**config.mk**
```make
export PLATFORM = asap7
export DESIGN_NAME = keypad_emulator
export DESIGN_NICKNAME = d
export VERILOG_FILES = /design/src/rtl/keypad_emulator.sv
export SDC_FILE = /design/constraint.sdc
export NUM_CORES = 1
export LEC_CHECK = 0
export BUFFER_PORTS_ARGS = -buffer_cell BUFx2_ASAP7_75t_R
export CAP_MARGIN = 10
export CORE_UTILIZATION = 55
export CORNER = TC
export CTS_CLUSTER_SIZE = 20
export DETAILED_ROUTE_END_ITERATION = 10
export PLACE_DENSITY = 0.77
export SYNTH_ARGS = -nofsm -noshare
export SYNTH_HDL_FRONTEND = slang
export SYNTH_SLANG_ARGS = --single-unit
```
**constraint.sdc**
```tcl
# times in ps, capacitances in fF
create_clock -name clk -period 420 [get_ports clk]
set_input_delay 42 -clock clk [delete_from_list [all_inputs] [get_ports clk]]
set_output_delay 42 -clock clk [all_outputs]
set_load 2 [all_outputs]
```
**src/rtl/keypad_emulator.sv**
```systemverilog
`default_nettype none
// ============================================================================
// Module   : keypad_emulator
// Brief    : Plays accepted key codes as timed presses on a 3x4 scanned keypad.
// Revision : 1.0 - initial release
// ============================================================================
module keypad_emulator #(
    parameter int HOLD_CYCLES = 1024,
    parameter int GAP_CYCLES  = 1024,
    parameter int CW          = 16
) (
    input  logic       clk,
    input  logic       rst,
    input  logic [2:0] col_drive,
    output logic [3:0] row_sense,
    input  logic       key_valid,
    input  logic [3:0] key_code,
    output logic       key_ready,
    output logic       busy,
    output logic       done,
    output logic       err
);

    localparam logic [1:0] S_IDLE  = 2'd0;
    localparam logic [1:0] S_PRESS = 2'd1;
    localparam logic [1:0] S_GAP   = 2'd2;

    localparam logic [CW-1:0] C_HOLD_LOAD = CW'(HOLD_CYCLES - 1);
    localparam logic [CW-1:0] C_GAP_LOAD  = CW'(GAP_CYCLES - 1);

    logic [1:0]    state_q, state_d;
    logic [CW-1:0] cnt_q, cnt_d;
    logic [3:0]    row_oh_q, row_oh_d;
    logic [2:0]    col_oh_q, col_oh_d;
    logic [3:0]    row_sense_q, row_sense_d;
    logic          ready_q, ready_d;
    logic          busy_q, busy_d;
    logic          done_q, done_d;
    logic          err_q, err_d;

    logic          dec_valid;
    logic [3:0]    dec_row;
    logic [2:0]    dec_col;

    // Key code to one-hot (row, col) position on the keypad matrix.
    always_comb begin
        dec_valid = 1'b1;
        dec_row   = 4'b0000;
        dec_col   = 3'b000;
        case (key_code)
            4'd1:    begin dec_row = 4'b0001; dec_col = 3'b001; end
            4'd2:    begin dec_row = 4'b0001; dec_col = 3'b010; end
            4'd3:    begin dec_row = 4'b0001; dec_col = 3'b100; end
            4'd4:    begin dec_row = 4'b0010; dec_col = 3'b001; end
            4'd5:    begin dec_row = 4'b0010; dec_col = 3'b010; end
            4'd6:    begin dec_row = 4'b0010; dec_col = 3'b100; end
            4'd7:    begin dec_row = 4'b0100; dec_col = 3'b001; end
            4'd8:    begin dec_row = 4'b0100; dec_col = 3'b010; end
            4'd9:    begin dec_row = 4'b0100; dec_col = 3'b100; end
            4'd10:   begin dec_row = 4'b1000; dec_col = 3'b001; end
            4'd0:    begin dec_row = 4'b1000; dec_col = 3'b010; end
            4'd11:   begin dec_row = 4'b1000; dec_col = 3'b100; end
            default: dec_valid = 1'b0;
        endcase
    end

    always_comb begin
        state_d     = state_q;
        cnt_d       = cnt_q;
        row_oh_d    = row_oh_q;
        col_oh_d    = col_oh_q;
        row_sense_d = 4'b0000;
        done_d      = 1'b0;
        err_d       = 1'b0;
        case (state_q)
            S_IDLE: begin
                if (key_valid && ready_q) begin
                    if (dec_valid) begin
                        row_oh_d = dec_row;
                        col_oh_d = dec_col;
                        cnt_d    = C_HOLD_LOAD;
                        state_d  = S_PRESS;
                    end else begin
                        err_d = 1'b1;
                    end
                end
            end
            S_PRESS: begin
                // Only the latched column matters; other strobes are ignored.
                if (|(col_drive & col_oh_q)) begin
                    row_sense_d = row_oh_q;
                end
                if (cnt_q == '0) begin
                    cnt_d   = C_GAP_LOAD;
                    state_d = S_GAP;
                end else begin
                    cnt_d = cnt_q - CW'(1);
                end
            end
            S_GAP: begin
                if (cnt_q == '0) begin
                    done_d  = 1'b1;
                    state_d = S_IDLE;
                end else begin
                    cnt_d = cnt_q - CW'(1);
                end
            end
            default: state_d = S_IDLE;
        endcase
        ready_d = (state_d == S_IDLE);
        busy_d  = (state_d != S_IDLE);
    end

    always_ff @(posedge clk or posedge rst) begin
        if (rst) begin
            state_q     <= S_IDLE;
            cnt_q       <= '0;
            row_oh_q    <= 4'b0000;
            col_oh_q    <= 3'b000;
            row_sense_q <= 4'b0000;
            ready_q     <= 1'b1;
            busy_q      <= 1'b0;
            done_q      <= 1'b0;
            err_q       <= 1'b0;
        end else begin
            state_q     <= state_d;
            cnt_q       <= cnt_d;
            row_oh_q    <= row_oh_d;
            col_oh_q    <= col_oh_d;
            row_sense_q <= row_sense_d;
            ready_q     <= ready_d;
            busy_q      <= busy_d;
            done_q      <= done_d;
            err_q       <= err_d;
        end
    end

    assign row_sense = row_sense_q;
    assign key_ready = ready_q;
    assign busy      = busy_q;
    assign done      = done_q;
    assign err       = err_q;

endmodule
`default_nettype wire

```
* Word level (Yosys, flattened, before mapping)
Index checks and enable logic that the tools add are counted.
** Storage, ports and cells
- Register bits :: 33
- Input port bits :: 10
** Operators by class
- Add/sub/neg operators :: 1
- Equal/unequal tests :: 16
- Muxes and demuxes :: 20
- Bitwise operators :: 1
- Reduce and logical (&&, ||, !) cells :: 18
** Operators with widths (count)
- 16-bit two-way mux :: 4
- 16-bit case mux with 3 select lines :: 1
- 4-bit by 3-bit equality test with 1-bit output (second input constant) :: 4
- 4-bit equality test (second input constant) :: 4
- 16-bit logical NOT :: 1
- 4-bit case mux with 4 select lines :: 1
- 16-bit by 1-bit subtractor with 16-bit output (second input constant) :: 1
- 3-bit OR reduction :: 5
- 12-bit OR reduction :: 1
- 4-bit OR reduction :: 3
- 3-bit case mux with 3 select lines :: 1
- 4-bit by 2-bit equality test with 1-bit output (second input constant) :: 2
- 2-bit two-way mux :: 4
- 4-bit two-way mux :: 2
- 1-bit two-way mux :: 6
- 2-bit != test (second input constant) :: 3
- 2-bit case mux with 3 select lines :: 1
- 4-bit by 1-bit equality test with 1-bit output (second input constant) :: 1
- 2-bit logical NOT :: 2
- 4-bit logical NOT :: 1
- 4-bit AND reduction :: 1
- 3-bit AND :: 1
- 3-bit AND reduction :: 1
- 3-bit nonzero test :: 1
- other kinds (4) :: 4

* Logic depth before layout (Yosys ltp)
Gate-level depths: netlist of the first run.
- Depth after elaboration :: 7
- Depth in mapped cells :: 8
- Mapped depth without buffers :: 5

* Least setup slack after synthesis of the first run
OpenSTA, ideal clock, no wires.
- Kind :: register -> register
- Start point :: register cnt_q[1]
- End point :: register cnt_q[9]
- Library setup time :: 25.4 ps
- Arrival :: 282.9 ps
- Setup slack :: 111.7 ps
- Stages on the path, launching flop included :: 7
- Path buffers :: 1
- Period minus slack after synthesis :: 308.3 ps
- Cell sequence :: DFFASRHQNx1 AND4x1 AND5x2 OAI21x1 BUFx2 AO21x1 AOI21x1
** On the way
- Cells in the longest elaborated chain, start to end :: 3
** RTL lines
- from (decl) :: RTL line 32 : logic [CW-1:0] cnt_q, cnt_d;
- from (signal assigned) :: RTL line 127 : cnt_q <= cnt_d;
- 16-bit by 1-bit subtractor with 16-bit output / 16-bit logical NOT (equally long branches)
- 16-bit two-way mux, or another cell as far along :: RTL line 101 : if (cnt_q == '0) begin
- 16-bit case mux with 3 select lines / 4-bit AND reduction (equally long branches)
Several ways; a longest one is shown, not always the timed one. The select of a mux whose other input is x is not followed.
A chain may end at the register's enable or synchronous reset.

* Worst setup path in the final report of the first run
- Start point :: register cnt_q[1]
- End point :: register cnt_q[8]
The elaborated chain is that of the path after synthesis.

==> key figures, run 1 <==
Power
  • Sw Ratio: 0.269
  • Reg power frac: 0.432
  • Worst vdd ir: 1.03 mV
  • Clock power share: 0.488
  • Power Dens Cells: 4570 nW/um^2
  • Static Leakage: 22.6 nW
  • Comb power frac: 0.079
  • Sw power: 37.4 uW
  • Tot Pwr: 139 uW
  • Power Internal: 102 uW

Timing
  • Final Critical Period: 335 ps
  • Clk_skew: 5.01 ps
  • Final setup violation count: 0
  • WHS: 24.0 ps
  • Total negative slack: 0 ps
  • Slew headroom: 0.419
  • Crit share post-route: 0.798
  • Pins Over Slew Limit: 0
  • Fmax achieved: 2.98 GHz
  • RSZ-0062 raised after global routing: false
  • Tightest Pin Transition: 186 ps
  • Final Hold Viols: 0

Worst setup path
  • Flop-to-flop setup slack: 85 ps
  • Crit path largest cell delay: 82 ps
  • CP Capture Type: flip-flop
  • Slowest cell on the critical path: DFFASRHQNx1
  • CP cell instances: AND4x1 > AND5x2 > OAI21x1 > AO21x1 > AOI22x1
  • Critical-path maximum fanout: 19
  • Crit path required time: 451 ps
  • R2R depth: 5
  • RR Startpoint: cnt_q[1]$_DFFE_PP0P_
  • CP Class: reg2reg
  • Worst r2r dst: cnt_q[8]$_DFFE_PP0P_
  • Crit path DAT: 366 ps
  • Crit start category: flip-flop

Clock tree
  • Bufs on Longest Clock Path: 2
  • Inserted Clock Buffers: 5
  • PostCTS Resize Cnt: 0
  • Htree depth: 2
  • Clk Latency, worst-skew pair: 51 ps
  • TritonCTS clock tree: built
  • Clock sinks: 33
  • CTS root buf: BUFx2
  • Clk slew on worst S/H paths: 31 ps
  • CTS Hold Buffers Added: 0
  • Setup bufs post-CTS: 0

Floorplan
  • CORE AREA: 46.3 um^2
  • Die height: 8.90 um
  • Initial core utilization: 0.565
  • Die ar.: 79.1 um^2
  • Die X: 8.90 um
  • Rows: 25
  • Top Ports: 18

Cells and area
  • Ant diodes: 0
  • Share of cells above drive strength 1: 0.209
  • # fillers: 259
  • Layout area overhead: 16.6%
  • Fin nets: 243
  • Post-layout util: 0.659
  • Final Instance Count excl. Fillers: 284

Min path
  • Worst hold path class: in2reg
  • Hold_sp: key_code[3]
  • WHS Endpoint: col_oh_q[0]$_DFFE_PP0P_
  • Hold depth: 3

Place
  • Post-DP HPWL: 302 um
  • I/O Buffers: 17
  • Placed insts: 276
  • Final GP Congestion: 0.512

Global route
  • Grt ovf: 0
  • Vias in the first global route: 1,592
  • Largest net degree at the start of global routing: 23
  • Global-route usage over all layers: 0.0693
  • First-pass GRT wire length: 696 um

Synth
  • Synth Area per Inst: 0.144 um^2
  • Area share of and/or/nand/nor cells after synthesis: 0.197
  • Dominant synthesized flop cell: DFFASRHQNx1
  • Xor and xnor area share after synthesis: 0.0245
  • Main combinational cell family by area after synthesis: compound AO/OA/AOI/OAI gates
  • Yosys warns: 1
  • Seq/Total Area, Yosys: 0.478
  • Synth unique cells: 31
  • Compound-Gate Fraction of Synth Area: 0.208
  • Synth Register Bits: 33
  • Synth Cell Area: 26.2 um^2
  • Synth Instances: 182
  • Synth async-reset ratio: 1.00
  • Adder-cell share of the synthesized area: 0

Detailed routing
  • Vias per inst: 6.20
  • Final ANT Viol Nets: 0
  • Wire length per cell: 1.41 um
  • Pre-Repair DR Iteration Count: 2
  • Drt drc: 0
  • DR vias: 1,760
  • Starting DRT DRC Count: 23
  • Drt total wl: 401 um

Status
  • Status: complete, no violations

Job
  • Max-cap violations: 0
[layout by cell type, fill, tap and decap left out]
master / synthesis / final
AOI22x1: 3 / 3
XNOR2x2: 2 / 2
INVx2: 1 / 1
AND3x1: 14 / 14
OAI21x1: 7 / 7
OR5x1: 1 / 1
BUFx2: 3 / 22
NAND2x1: 12 / 12
OA21x2: 5 / 5
AND2x4: 1 / 1
AND4x1: 6 / 6
NOR2x1: 6 / 6
DFFASRHQNx1: 33 / 33
AO21x1: 10 / 10
BUFx8: 0 / 2
AO22x1: 7 / 7
XOR2x2: 2 / 2
AO32x1: 6 / 6
OA211x2: 1 / 1
BUFx3: 0 / 1
OR4x1: 1 / 1
OR2x2: 1 / 1
AND2x2: 6 / 6
AND5x1: 1 / 1
OR3x1: 4 / 4
AO21x2: 2 / 2
INVx1: 35 / 35
AO222x2: 1 / 1
AND5x2: 1 / 1
BUFx10: 0 / 1
AOI21x1: 6 / 6
TIEHIx1: 1 / 33
[power groups by stage]
stage / Combinational (mW) / Clock [mW] / Sequential [mW]
floorplan: 0.00835 / 0 / 0.0624
global placement: 0.0109 / 0 / 0.0623
detailed placement: 0.0109 / 0 / 0.0623
CTS: 0.0109 / 0.0690 / 0.0602
global route: 0.0118 / 0.0719 / 0.0601
finish: 0.0111 / 0.0680 / 0.0602
[critical path, delay by kind of cell (launching register included)]
| family | cells | cell delay (ps) |
|---|---|---|
| AND/OR/NAND/NOR | 2 | 109 |
| AO/OA/AOI/OAI | 3 | 121 |
| flip-flops | 1 | 82 |
[cell usage after synthesis (2+ instances only)]
| library cell | n | area, um^2 |
|---|---|---|
| NAND2x1 | 12 | 1.05 |
| DFFASRHQNx1 | 33 | 12.5 |
| AND2x2 | 6 | 0.525 |
| OR3x1 | 4 | 0.350 |
| BUFx6f | 2 | 0.292 |
| AOI22x1 | 3 | 0.437 |
| AO21x2 | 2 | 0.204 |
| OA21x2 | 5 | 0.510 |
| NOR2x1 | 6 | 0.525 |
| INVx1 | 35 | 1.53 |
| AND3x1 | 14 | 1.22 |
| BUFx2 | 3 | 0.219 |
| AOI21x1 | 6 | 0.700 |
| AO22x1 | 7 | 0.919 |
| XNOR2x2 | 2 | 0.321 |
| OAI21x1 | 7 | 0.816 |
| AO21x1 | 10 | 0.875 |
| XOR2x2 | 2 | 0.321 |
| AO32x1 | 6 | 0.700 |
| AND4x1 | 6 | 0.612 |
[per-stage QoR]
step                      worst slack (ps)  cell area [um^2]
final                                 84.7              30.5
after CTS                             86.4              30.5
after global routing                  75.0              30.5
after detailed placement              88.5              29.6
after global placement                91.0              29.6
after floorplan                        112              27.6
[flip-flops by register name, indices dropped and copies added, names as in the netlist]
name       flops
err            1
row_oh_q       4
col_oh_q       3
cnt_q         16
busy           1
done           1
key_ready      1
state_q        2
row_sense      4
[worst max path at each step]
stage / start / endpoint / slack, ps / cells past startpoint
2_1_floorplan: cnt_q[1]$_DFFE_PP0P_ / cnt_q[9]$_DFFE_PP0P_ / 112 / 6
3_3_place_gp: key_code[2] / cnt_q[10]$_DFFE_PP0P_ / 91 / 6
3_5_place_dp: key_code[2] / cnt_q[10]$_DFFE_PP0P_ / 88 / 6
4_1_cts: cnt_q[1]$_DFFE_PP0P_ / cnt_q[8]$_DFFE_PP0P_ / 86 / 5
5_1_grt: cnt_q[1]$_DFFE_PP0P_ / cnt_q[8]$_DFFE_PP0P_ / 75 / 5
6_report: cnt_q[1]$_DFFE_PP0P_ / cnt_q[8]$_DFFE_PP0P_ / 85 / 5
[routing by layer]
metal / up-vias / wire length, um / global-route usage
M7: - / 0 / 0
M6: 0 / 0 / 0
M4: 14 / 45 / 0.0222
M2: 961 / 157 / 0.169
M3: 99 / 187 / 0.123
M1: 686 / - / -
M5: 0 / 12 / 0.0288
[area by class of cell]
class | count | area (um^2) | area share
clock buffers | 8 | 0.919 | 0.0301
tie cells | 33 | 1.44 | 0.0473
flip-flops and latches | 33 | 12.5 | 0.410
inverters | 36 | 1.59 | 0.0521
repair buffers | 18 | 1.33 | 0.0435
multi-input cells | 106 | 11.2 | 0.369
well taps | 50 | 1.46 | 0.0478
[kinds of logic (layout without fill, tap and decap cells)]
group	count (synthesis)	after routing
simple gates	54	54
flops	33	33
compound gates	48	48
buf+inv	42	62
xor+xnor	4	4
other cells	1	33
Note: power is estimated with default switching activity, not from simulation.
==> run 2: changes to the inputs <==
==> constraint.sdc (replaced) <==
# times in ps, capacitances in fF
create_clock -name clk -period 320 [get_ports clk]
set_input_delay 32 -clock clk [delete_from_list [all_inputs] [get_ports clk]]
set_output_delay 32 -clock clk [all_outputs]
set_load 2 [all_outputs]
==> run 2 against run 1 <==
Effect of this change:
- setup slack worse by 73 ps
- critical path depth is 1 higher
- hold slack worse by 23 ps
- clock power is 9.7% higher
- via count is 0.63% higher
- global-route usage hardly changed
- total power is 21% higher
- count of clock-buffer cells in the layout is 2 lower
- fmax is 8.7% higher
- register-to-register slack worse by 73 ps
- critical endpoint is now cnt_q[14]$_DFFE_PP0P_
- highest routed layer unchanged
==> key figures, run 2 (synthesis gave the netlist of run 1 again) <==
Cells and area
  • Leading cell type in the layout, fill and taps excluded: INVx1
  • Layout area overhead: 21.3%
  • Share of cells above drive strength 1: 0.260 (+0.0506)
  • Ant diodes: 0 (unchanged)
  • Sequential cell area: 12.5 um^2 (unchanged)
  • # fillers: 282 (+8.9%)
  • Area of the multi-input gates: 11.2 um^2 (unchanged)
  • Final Instance Count excl. Fillers: 300 (+5.6%)
  • Most frequent cells in the layout: 35 x INVx1, 33 x DFFASRHQNx1, 33 x TIEHIx1
  • Max reg flops: 16 (unchanged)
  • Biggest register: cnt_q
  • Post-layout util: 0.686 (+0.0271)
  • Post-route cell area: 31.7 um^2 (+4.1%)
  • Fin nets: 259 (+6.6%)

Timing
  • Tightest Pin Transition: 119 ps (-66.7 ps)
  • Final Hold Viols: 0 (unchanged)
  • Setup WS post-layout: 11.4 ps (-73.3 ps)
  • Fmax achieved: 3.24 GHz (+8.7%)
  • WHS: 1.16 ps (-22.8 ps)
  • RSZ-0062 raised after global routing: false
  • Final Critical Period: 309 ps (-26.7 ps)
  • Clk_skew: 5.71 ps (+0.701 ps)
  • Total negative slack: 0 ps (unchanged)
  • Crit share post-route: 0.964 (+0.166)
  • Slew headroom: 0.627 (+0.208)
  • Pins Over Slew Limit: 0 (unchanged)
  • Final setup violation count: 0 (unchanged)

Floorplan
  • Initial core utilization: 0.565 (unchanged)
  • Die height: 8.90 um (unchanged)
  • CORE AREA: 46.3 um^2 (unchanged)
  • Die X: 8.90 um (unchanged)
  • Top Ports: 18 (unchanged)
  • Rows: 25 (unchanged)
  • Die ar.: 79.1 um^2 (unchanged)

Clock tree
  • Clk slew on worst S/H paths: 34 ps (+3 ps)
  • Clk Latency, worst-skew pair: 53 ps (+2 ps)
  • Inserted Clock Buffers: 5 (unchanged)
  • CTS root buf: BUFx2
  • Bufs on Longest Clock Path: 2 (unchanged)
  • Htree depth: 2 (unchanged)
  • PostCTS Resize Cnt: 0 (unchanged)
  • Clock sinks: 33 (unchanged)
  • TritonCTS clock tree: built

Global route
  • Grt ovf: 0 (unchanged)
  • Global-route usage over all layers: 0.0697 (+0.000387)
  • Largest net degree at the start of global routing: 21 (-8.7%)
  • Vias in the first global route: 1,659 (+4.2%)
  • First-pass GRT wire length: 704 um (+1.1%)

Place
  • I/O Buffers: 17 (unchanged)
  • Post-DP HPWL: 316 um (+4.6%)
  • Final GP Congestion: 0.551 (+7.8%)
  • DP Area: 30.7 um^2 (+3.8%)
  • Placed insts: 289 (+4.7%)
  • Pre-CTS setup slack: 11.7 ps (-76.8 ps)

Power
  • Power Internal: 115 uW (+13%)
  • Comb power frac: 0.086 (+0.007)
  • Sw power: 52.7 uW (+41%)
  • Tot Pwr: 168 uW (+21%)
  • Worst vdd ir: 1.80 mV (+75%)
  • Reg power frac: 0.470 (+0.038)
  • Clock power share: 0.444 (-0.044)
  • Static Leakage: 25.8 nW (+14%)
  • Power Dens Cells: 5290 nW/um^2 (+16%)
  • Sw Ratio: 0.314 (+0.0448)

Job
  • Max-cap violations: 0 (unchanged)

Detailed routing
  • Pre-Repair DR Iteration Count: 4 (+2)
  • Starting DRT DRC Count: 37 (+61%)
  • Drt drc: 0 (unchanged)
  • Drt total wl: 411 um (+2.5%)
  • Vias per inst: 5.90 (-4.7%)
  • DR vias: 1,771 (+0.63%)
  • Final ANT Viol Nets: 0 (unchanged)
  • Wire length per cell: 1.37 um (-3.0%)

Min path
  • Worst hold path class: in2async

Worst setup path
  • Crit path DAT: 357 ps (-9 ps)
  • Crit path required time: 368 ps (-83 ps)
  • CP Capture Type: flip-flop
  • CP Class: reg2reg
  • Crit start category: flip-flop
  • Critical-path maximum fanout: 8 (-11)

Status
  • Status: complete, no violations
## run 2: cell types whose count changed in the layout (fill, tap and decap cells not counted), sizes merged
cell / delta
INV: +2
BUF: +14
## run 2: path summary, 6_finish.rpt
check | startpoint | end | slack (ps) | cells after the start
max in group asynchronous | rst | col_oh_q[0]$_DFFE_PP0P_ | 230 | 3
max reg2reg | cnt_q[7]$_DFFE_PP0P_ | cnt_q[14]$_DFFE_PP0P_ | 11 | 6
min in group clk | key_code[3] | col_oh_q[0]$_DFFE_PP0P_ | 13 | 3
min reg2reg | row_oh_q[0]$_DFFE_PP0P_ | row_sense[0]$_DFF_PP0_ | 55 | 2
max | cnt_q[7]$_DFFE_PP0P_ | cnt_q[14]$_DFFE_PP0P_ | 11 | 6
min | rst | cnt_q[4]$_DFFE_PP0P_ | 1 | 2
## run 2: layout make-up
| cell class | count | share of cell area |
|---|---|---|
| clock buffer | 6 | 0.0179 |
| timing repair buffer | 34 | 0.0877 |
| clock inverter | 2 | 0.00459 |
| multi-input combinational | 106 | 0.354 |
| tie | 33 | 0.0455 |
| inverter | 36 | 0.0501 |
| tap | 50 | 0.0459 |
| sequential | 33 | 0.394 |
## run 2: repair_timing
action / CTS / global route
setup buffers: 0 / 3
endpoints found under the setup margin: 0 / 2
hold buffers: 0 / 0
## run 2: critical path, stage by stage (launching register included)
cell	delay (ps)
DFFASRHQNx1	74
AND4x1	49
AND5x2	56
OAI21x1	31
BUFx3	37
AO22x1	30
AO21x2	25
## run 2: power by group through the flow
stage	Clock [mW]	Combinational, mW	Sequential (mW)
6_report	0.0746	0.0145	0.0789
5_1_grt	0.0784	0.0156	0.0788
4_1_cts	0.0755	0.0144	0.0789
3_5_place_dp	0	0.0144	0.0818
3_3_place_gp	0	0.0143	0.0818
2_1_floorplan	0	0.0110	0.0818
## run 2: layer usage
layer	wire length (um)	part of all wire	global-route usage	vias up
M4	44	0.11	0.0248	12
M1	-	-	-	718
M5	12	0.029	0.0227	0
M6	0	0	0	0
M7	0	0	0	-
M3	191	0.46	0.131	88
M2	162	0.39	0.164	953
==> run 3: changes to the inputs <==
--- a/config.mk
+++ b/config.mk
@@ -7,6 +7,7 @@
 export LEC_CHECK = 0
 export BUFFER_PORTS_ARGS = -buffer_cell BUFx2_ASAP7_75t_R
 export CAP_MARGIN = 10
+export CORE_ASPECT_RATIO = 0.5
 export CORE_UTILIZATION = 55
 export CORNER = TC
 export CTS_CLUSTER_SIZE = 20
==> run 3 against run 2 <==
Effect of this change:
- register-to-register slack better by 8 ps
- non-clock buffer count is 1 lower
- critical path depth unchanged
- die area increased by 2.1%
- sequential power barely moved
- combinational power about the same
- routed wire length increased by 6.3%
- clock power fell by 4.4%
- global-route usage increased by 0.25 points
- sequential share of layout area increased by 0.66 points
- via count is 2.4% higher
- largest cell class unchanged
==> key figures, run 3 (synthesis gave the netlist of run 1 again) <==
Floorplan
  • Die ar.: 80.8 um^2 (+2.1%)
  • Die height: 6.88 um (-23%)
  • Initial core utilization: 0.586 (+0.0212)
  • Rows: 17 (-32%)
  • Top Ports: 18 (unchanged)
  • CORE AREA: 44.6 um^2 (-3.6%)
  • Die X: 11.8 um (+32%)

Timing
  • Fmax achieved: 3.33 GHz (+2.7%)
  • Final setup violation count: 0 (unchanged)
  • Clk_skew: 4.21 ps (-1.50 ps)
  • Final Hold Viols: 0 (unchanged)
  • Pins Over Slew Limit: 0 (unchanged)
  • Final Critical Period: 300 ps (-8.20 ps)
  • RSZ-0062 raised after global routing: false
  • Tightest Pin Transition: 135 ps (+15.4 ps)
  • Total negative slack: 0 ps (unchanged)
  • Crit share post-route: 0.939 (-0.0256)
  • Slew headroom: 0.579 (-0.0480)
  • Setup WS post-layout: 19.6 ps (+8.20 ps)

Clock tree
  • Clk Latency, worst-skew pair: 51 ps (about the same)
  • Bufs on Longest Clock Path: 2 (unchanged)
  • Htree depth: 2 (unchanged)
  • Setup bufs post-CTS: 0 (unchanged)
  • CTS root buf: BUFx2
  • CTS Hold Buffers Added: 0 (unchanged)
  • Inserted Clock Buffers: 5 (unchanged)
  • PostCTS Resize Cnt: 0 (unchanged)
  • Clock sinks: 33 (unchanged)
  • TritonCTS clock tree: built
  • Clk slew on worst S/H paths: 31 ps (-3 ps)

Cells and area
  • Most frequent cells in the layout: 35 x INVx1, 33 x DFFASRHQNx1, 33 x TIEHIx1
  • Max reg flops: 16 (unchanged)
  • Ant diodes: 0 (unchanged)
  • Share of cells above drive strength 1: 0.257 (-0.00297)
  • Layout area overhead: 19.3%
  • Biggest register: cnt_q
  • Post-route cell area: 31.2 um^2 (-1.7%)
  • Post-layout util: 0.700 (+0.0140)
  • Leading cell type in the layout, fill and taps excluded: INVx1
  • Fin nets: 258 (-0.39%)

Worst setup path
  • Flop-to-flop setup slack: 20 ps (+8 ps)
  • Crit path DAT: 348 ps (-8 ps)
  • Crit path largest cell delay: 72 ps (-2 ps)
  • CP cell instances: AND4x1 > AND5x2 > OA211x2 > BUFx3 > AO21x1 > AOI22x1
  • CP Capture Type: flip-flop
  • R2R depth: 6 (unchanged)
  • CP Buf/Inv Count: 1 (unchanged)
  • CP top delay family: simple AND/OR/NAND/NOR gates
  • Crit path required time: 368 ps (about the same)
  • Slowest cell on the critical path: DFFASRHQNx1
  • Critical-path maximum fanout: 9 (+1)
  • Worst path depth: 6 (unchanged)
  • Crit start category: flip-flop
  • CP Class: reg2reg

Min path
  • Worst hold path class: in2async

Place
  • I/O Buffers: 17 (unchanged)
  • Final GP Congestion: 0.536 (-2.8%)
  • Pre-CTS setup slack: 12.0 ps (+0.388 ps)
  • DP Area: 30.2 um^2 (-1.6%)
  • Post-DP HPWL: 330 um (+4.2%)

Detailed routing
  • Drt total wl: 437 um (+6.3%)
  • Wire length per cell: 1.54 um (+13%)
  • Final ANT Viol Nets: 0 (unchanged)
  • Drt drc: 0 (unchanged)
  • Starting DRT DRC Count: 66 (+78%)
  • DR vias: 1,814 (+2.4%)
  • Vias per inst: 6.41 (+8.6%)
  • Pre-Repair DR Iteration Count: 3 (-1)

Global route
  • Vias in the first global route: 1,735 (+4.6%)
  • First-pass GRT wire length: 765 um (+8.7%)
  • Global-route usage over all layers: 0.0723 (+0.00254)
  • Grt ovf: 0 (unchanged)
  • Largest net degree at the start of global routing: 20 (-4.8%)

Power
  • Static Leakage: 25.7 nW (-0.30%)
  • Power Dens Cells: 5280 nW/um^2 (-0.29%)
  • Worst vdd ir: 2.25 mV (+25%)

Job
  • Max-cap violations: 0 (unchanged)

Status
  • Status: complete, no violations
-- run 3: cell types whose count changed in the layout (fill, tap and decap cells not counted), sizes merged --
cell / previous run / this run
INV: 38 / 37
-- run 3: layout make-up --
cell class	instances	area, um^2
fillers	221	13.4
inverters	36	1.59
tie cells	33	1.44
clock buffers	7	0.612
multi-input cells	106	11.2
flip-flops and latches	33	12.5
repair buffers	33	2.76
well taps	34	0.991
clock inverters	1	0.0729
-- run 3: through the flow --
step	cells	hold WS, ps	power [mW]
floorplan	214	47.5	0.0928
global placement	272	59.2	0.0960
detailed placement	272	60.6	0.0961
CTS	280	6.93	0.166
global route	283	7.89	0.170
finish	283	6.73	0.165
-- run 3: layer usage --
layer  global-route usage  vias up  wire length, um
M7                      0        -                0
M6                      0        0                0
M5                 0.0208        0               13
M4                 0.0289       16               43
M3                  0.146       88              221
M2                  0.158      994              157
M1                      -      716                -
-- run 3: report_power, final --
group / internal, mW / total, mW / switching (mW)
clock: 0.0306 / 0.0713 / 0.0406
combinational: 0.00487 / 0.0145 / 0.00965
sequential: 0.0790 / 0.0790 / 0
-- run 3: final timing paths --
| path | start | end |
|---|---|---|
| max in group asynchronous | rst | row_oh_q[3]$_DFFE_PP0P_ |
| min in group clk | key_code[3] | col_oh_q[0]$_DFFE_PP0P_ |
| worst max-delay path | cnt_q[10]$_DFFE_PP0P_ | cnt_q[8]$_DFFE_PP0P_ |
| worst min-delay path | rst | cnt_q[6]$_DFFE_PP0P_ |
| worst max register to register | cnt_q[10]$_DFFE_PP0P_ | cnt_q[8]$_DFFE_PP0P_ |
| worst min register to register | row_oh_q[0]$_DFFE_PP0P_ | row_sense[0]$_DFF_PP0_ |
-- run 3: worst reg2reg max path, delay by kind of cell (launching register included) --
kind	cells	stage delay [ps]
flip-flops	1	72
AO/OA/AOI/OAI	3	89
buffers and inverters	1	31
AND/OR/NAND/NOR	2	106
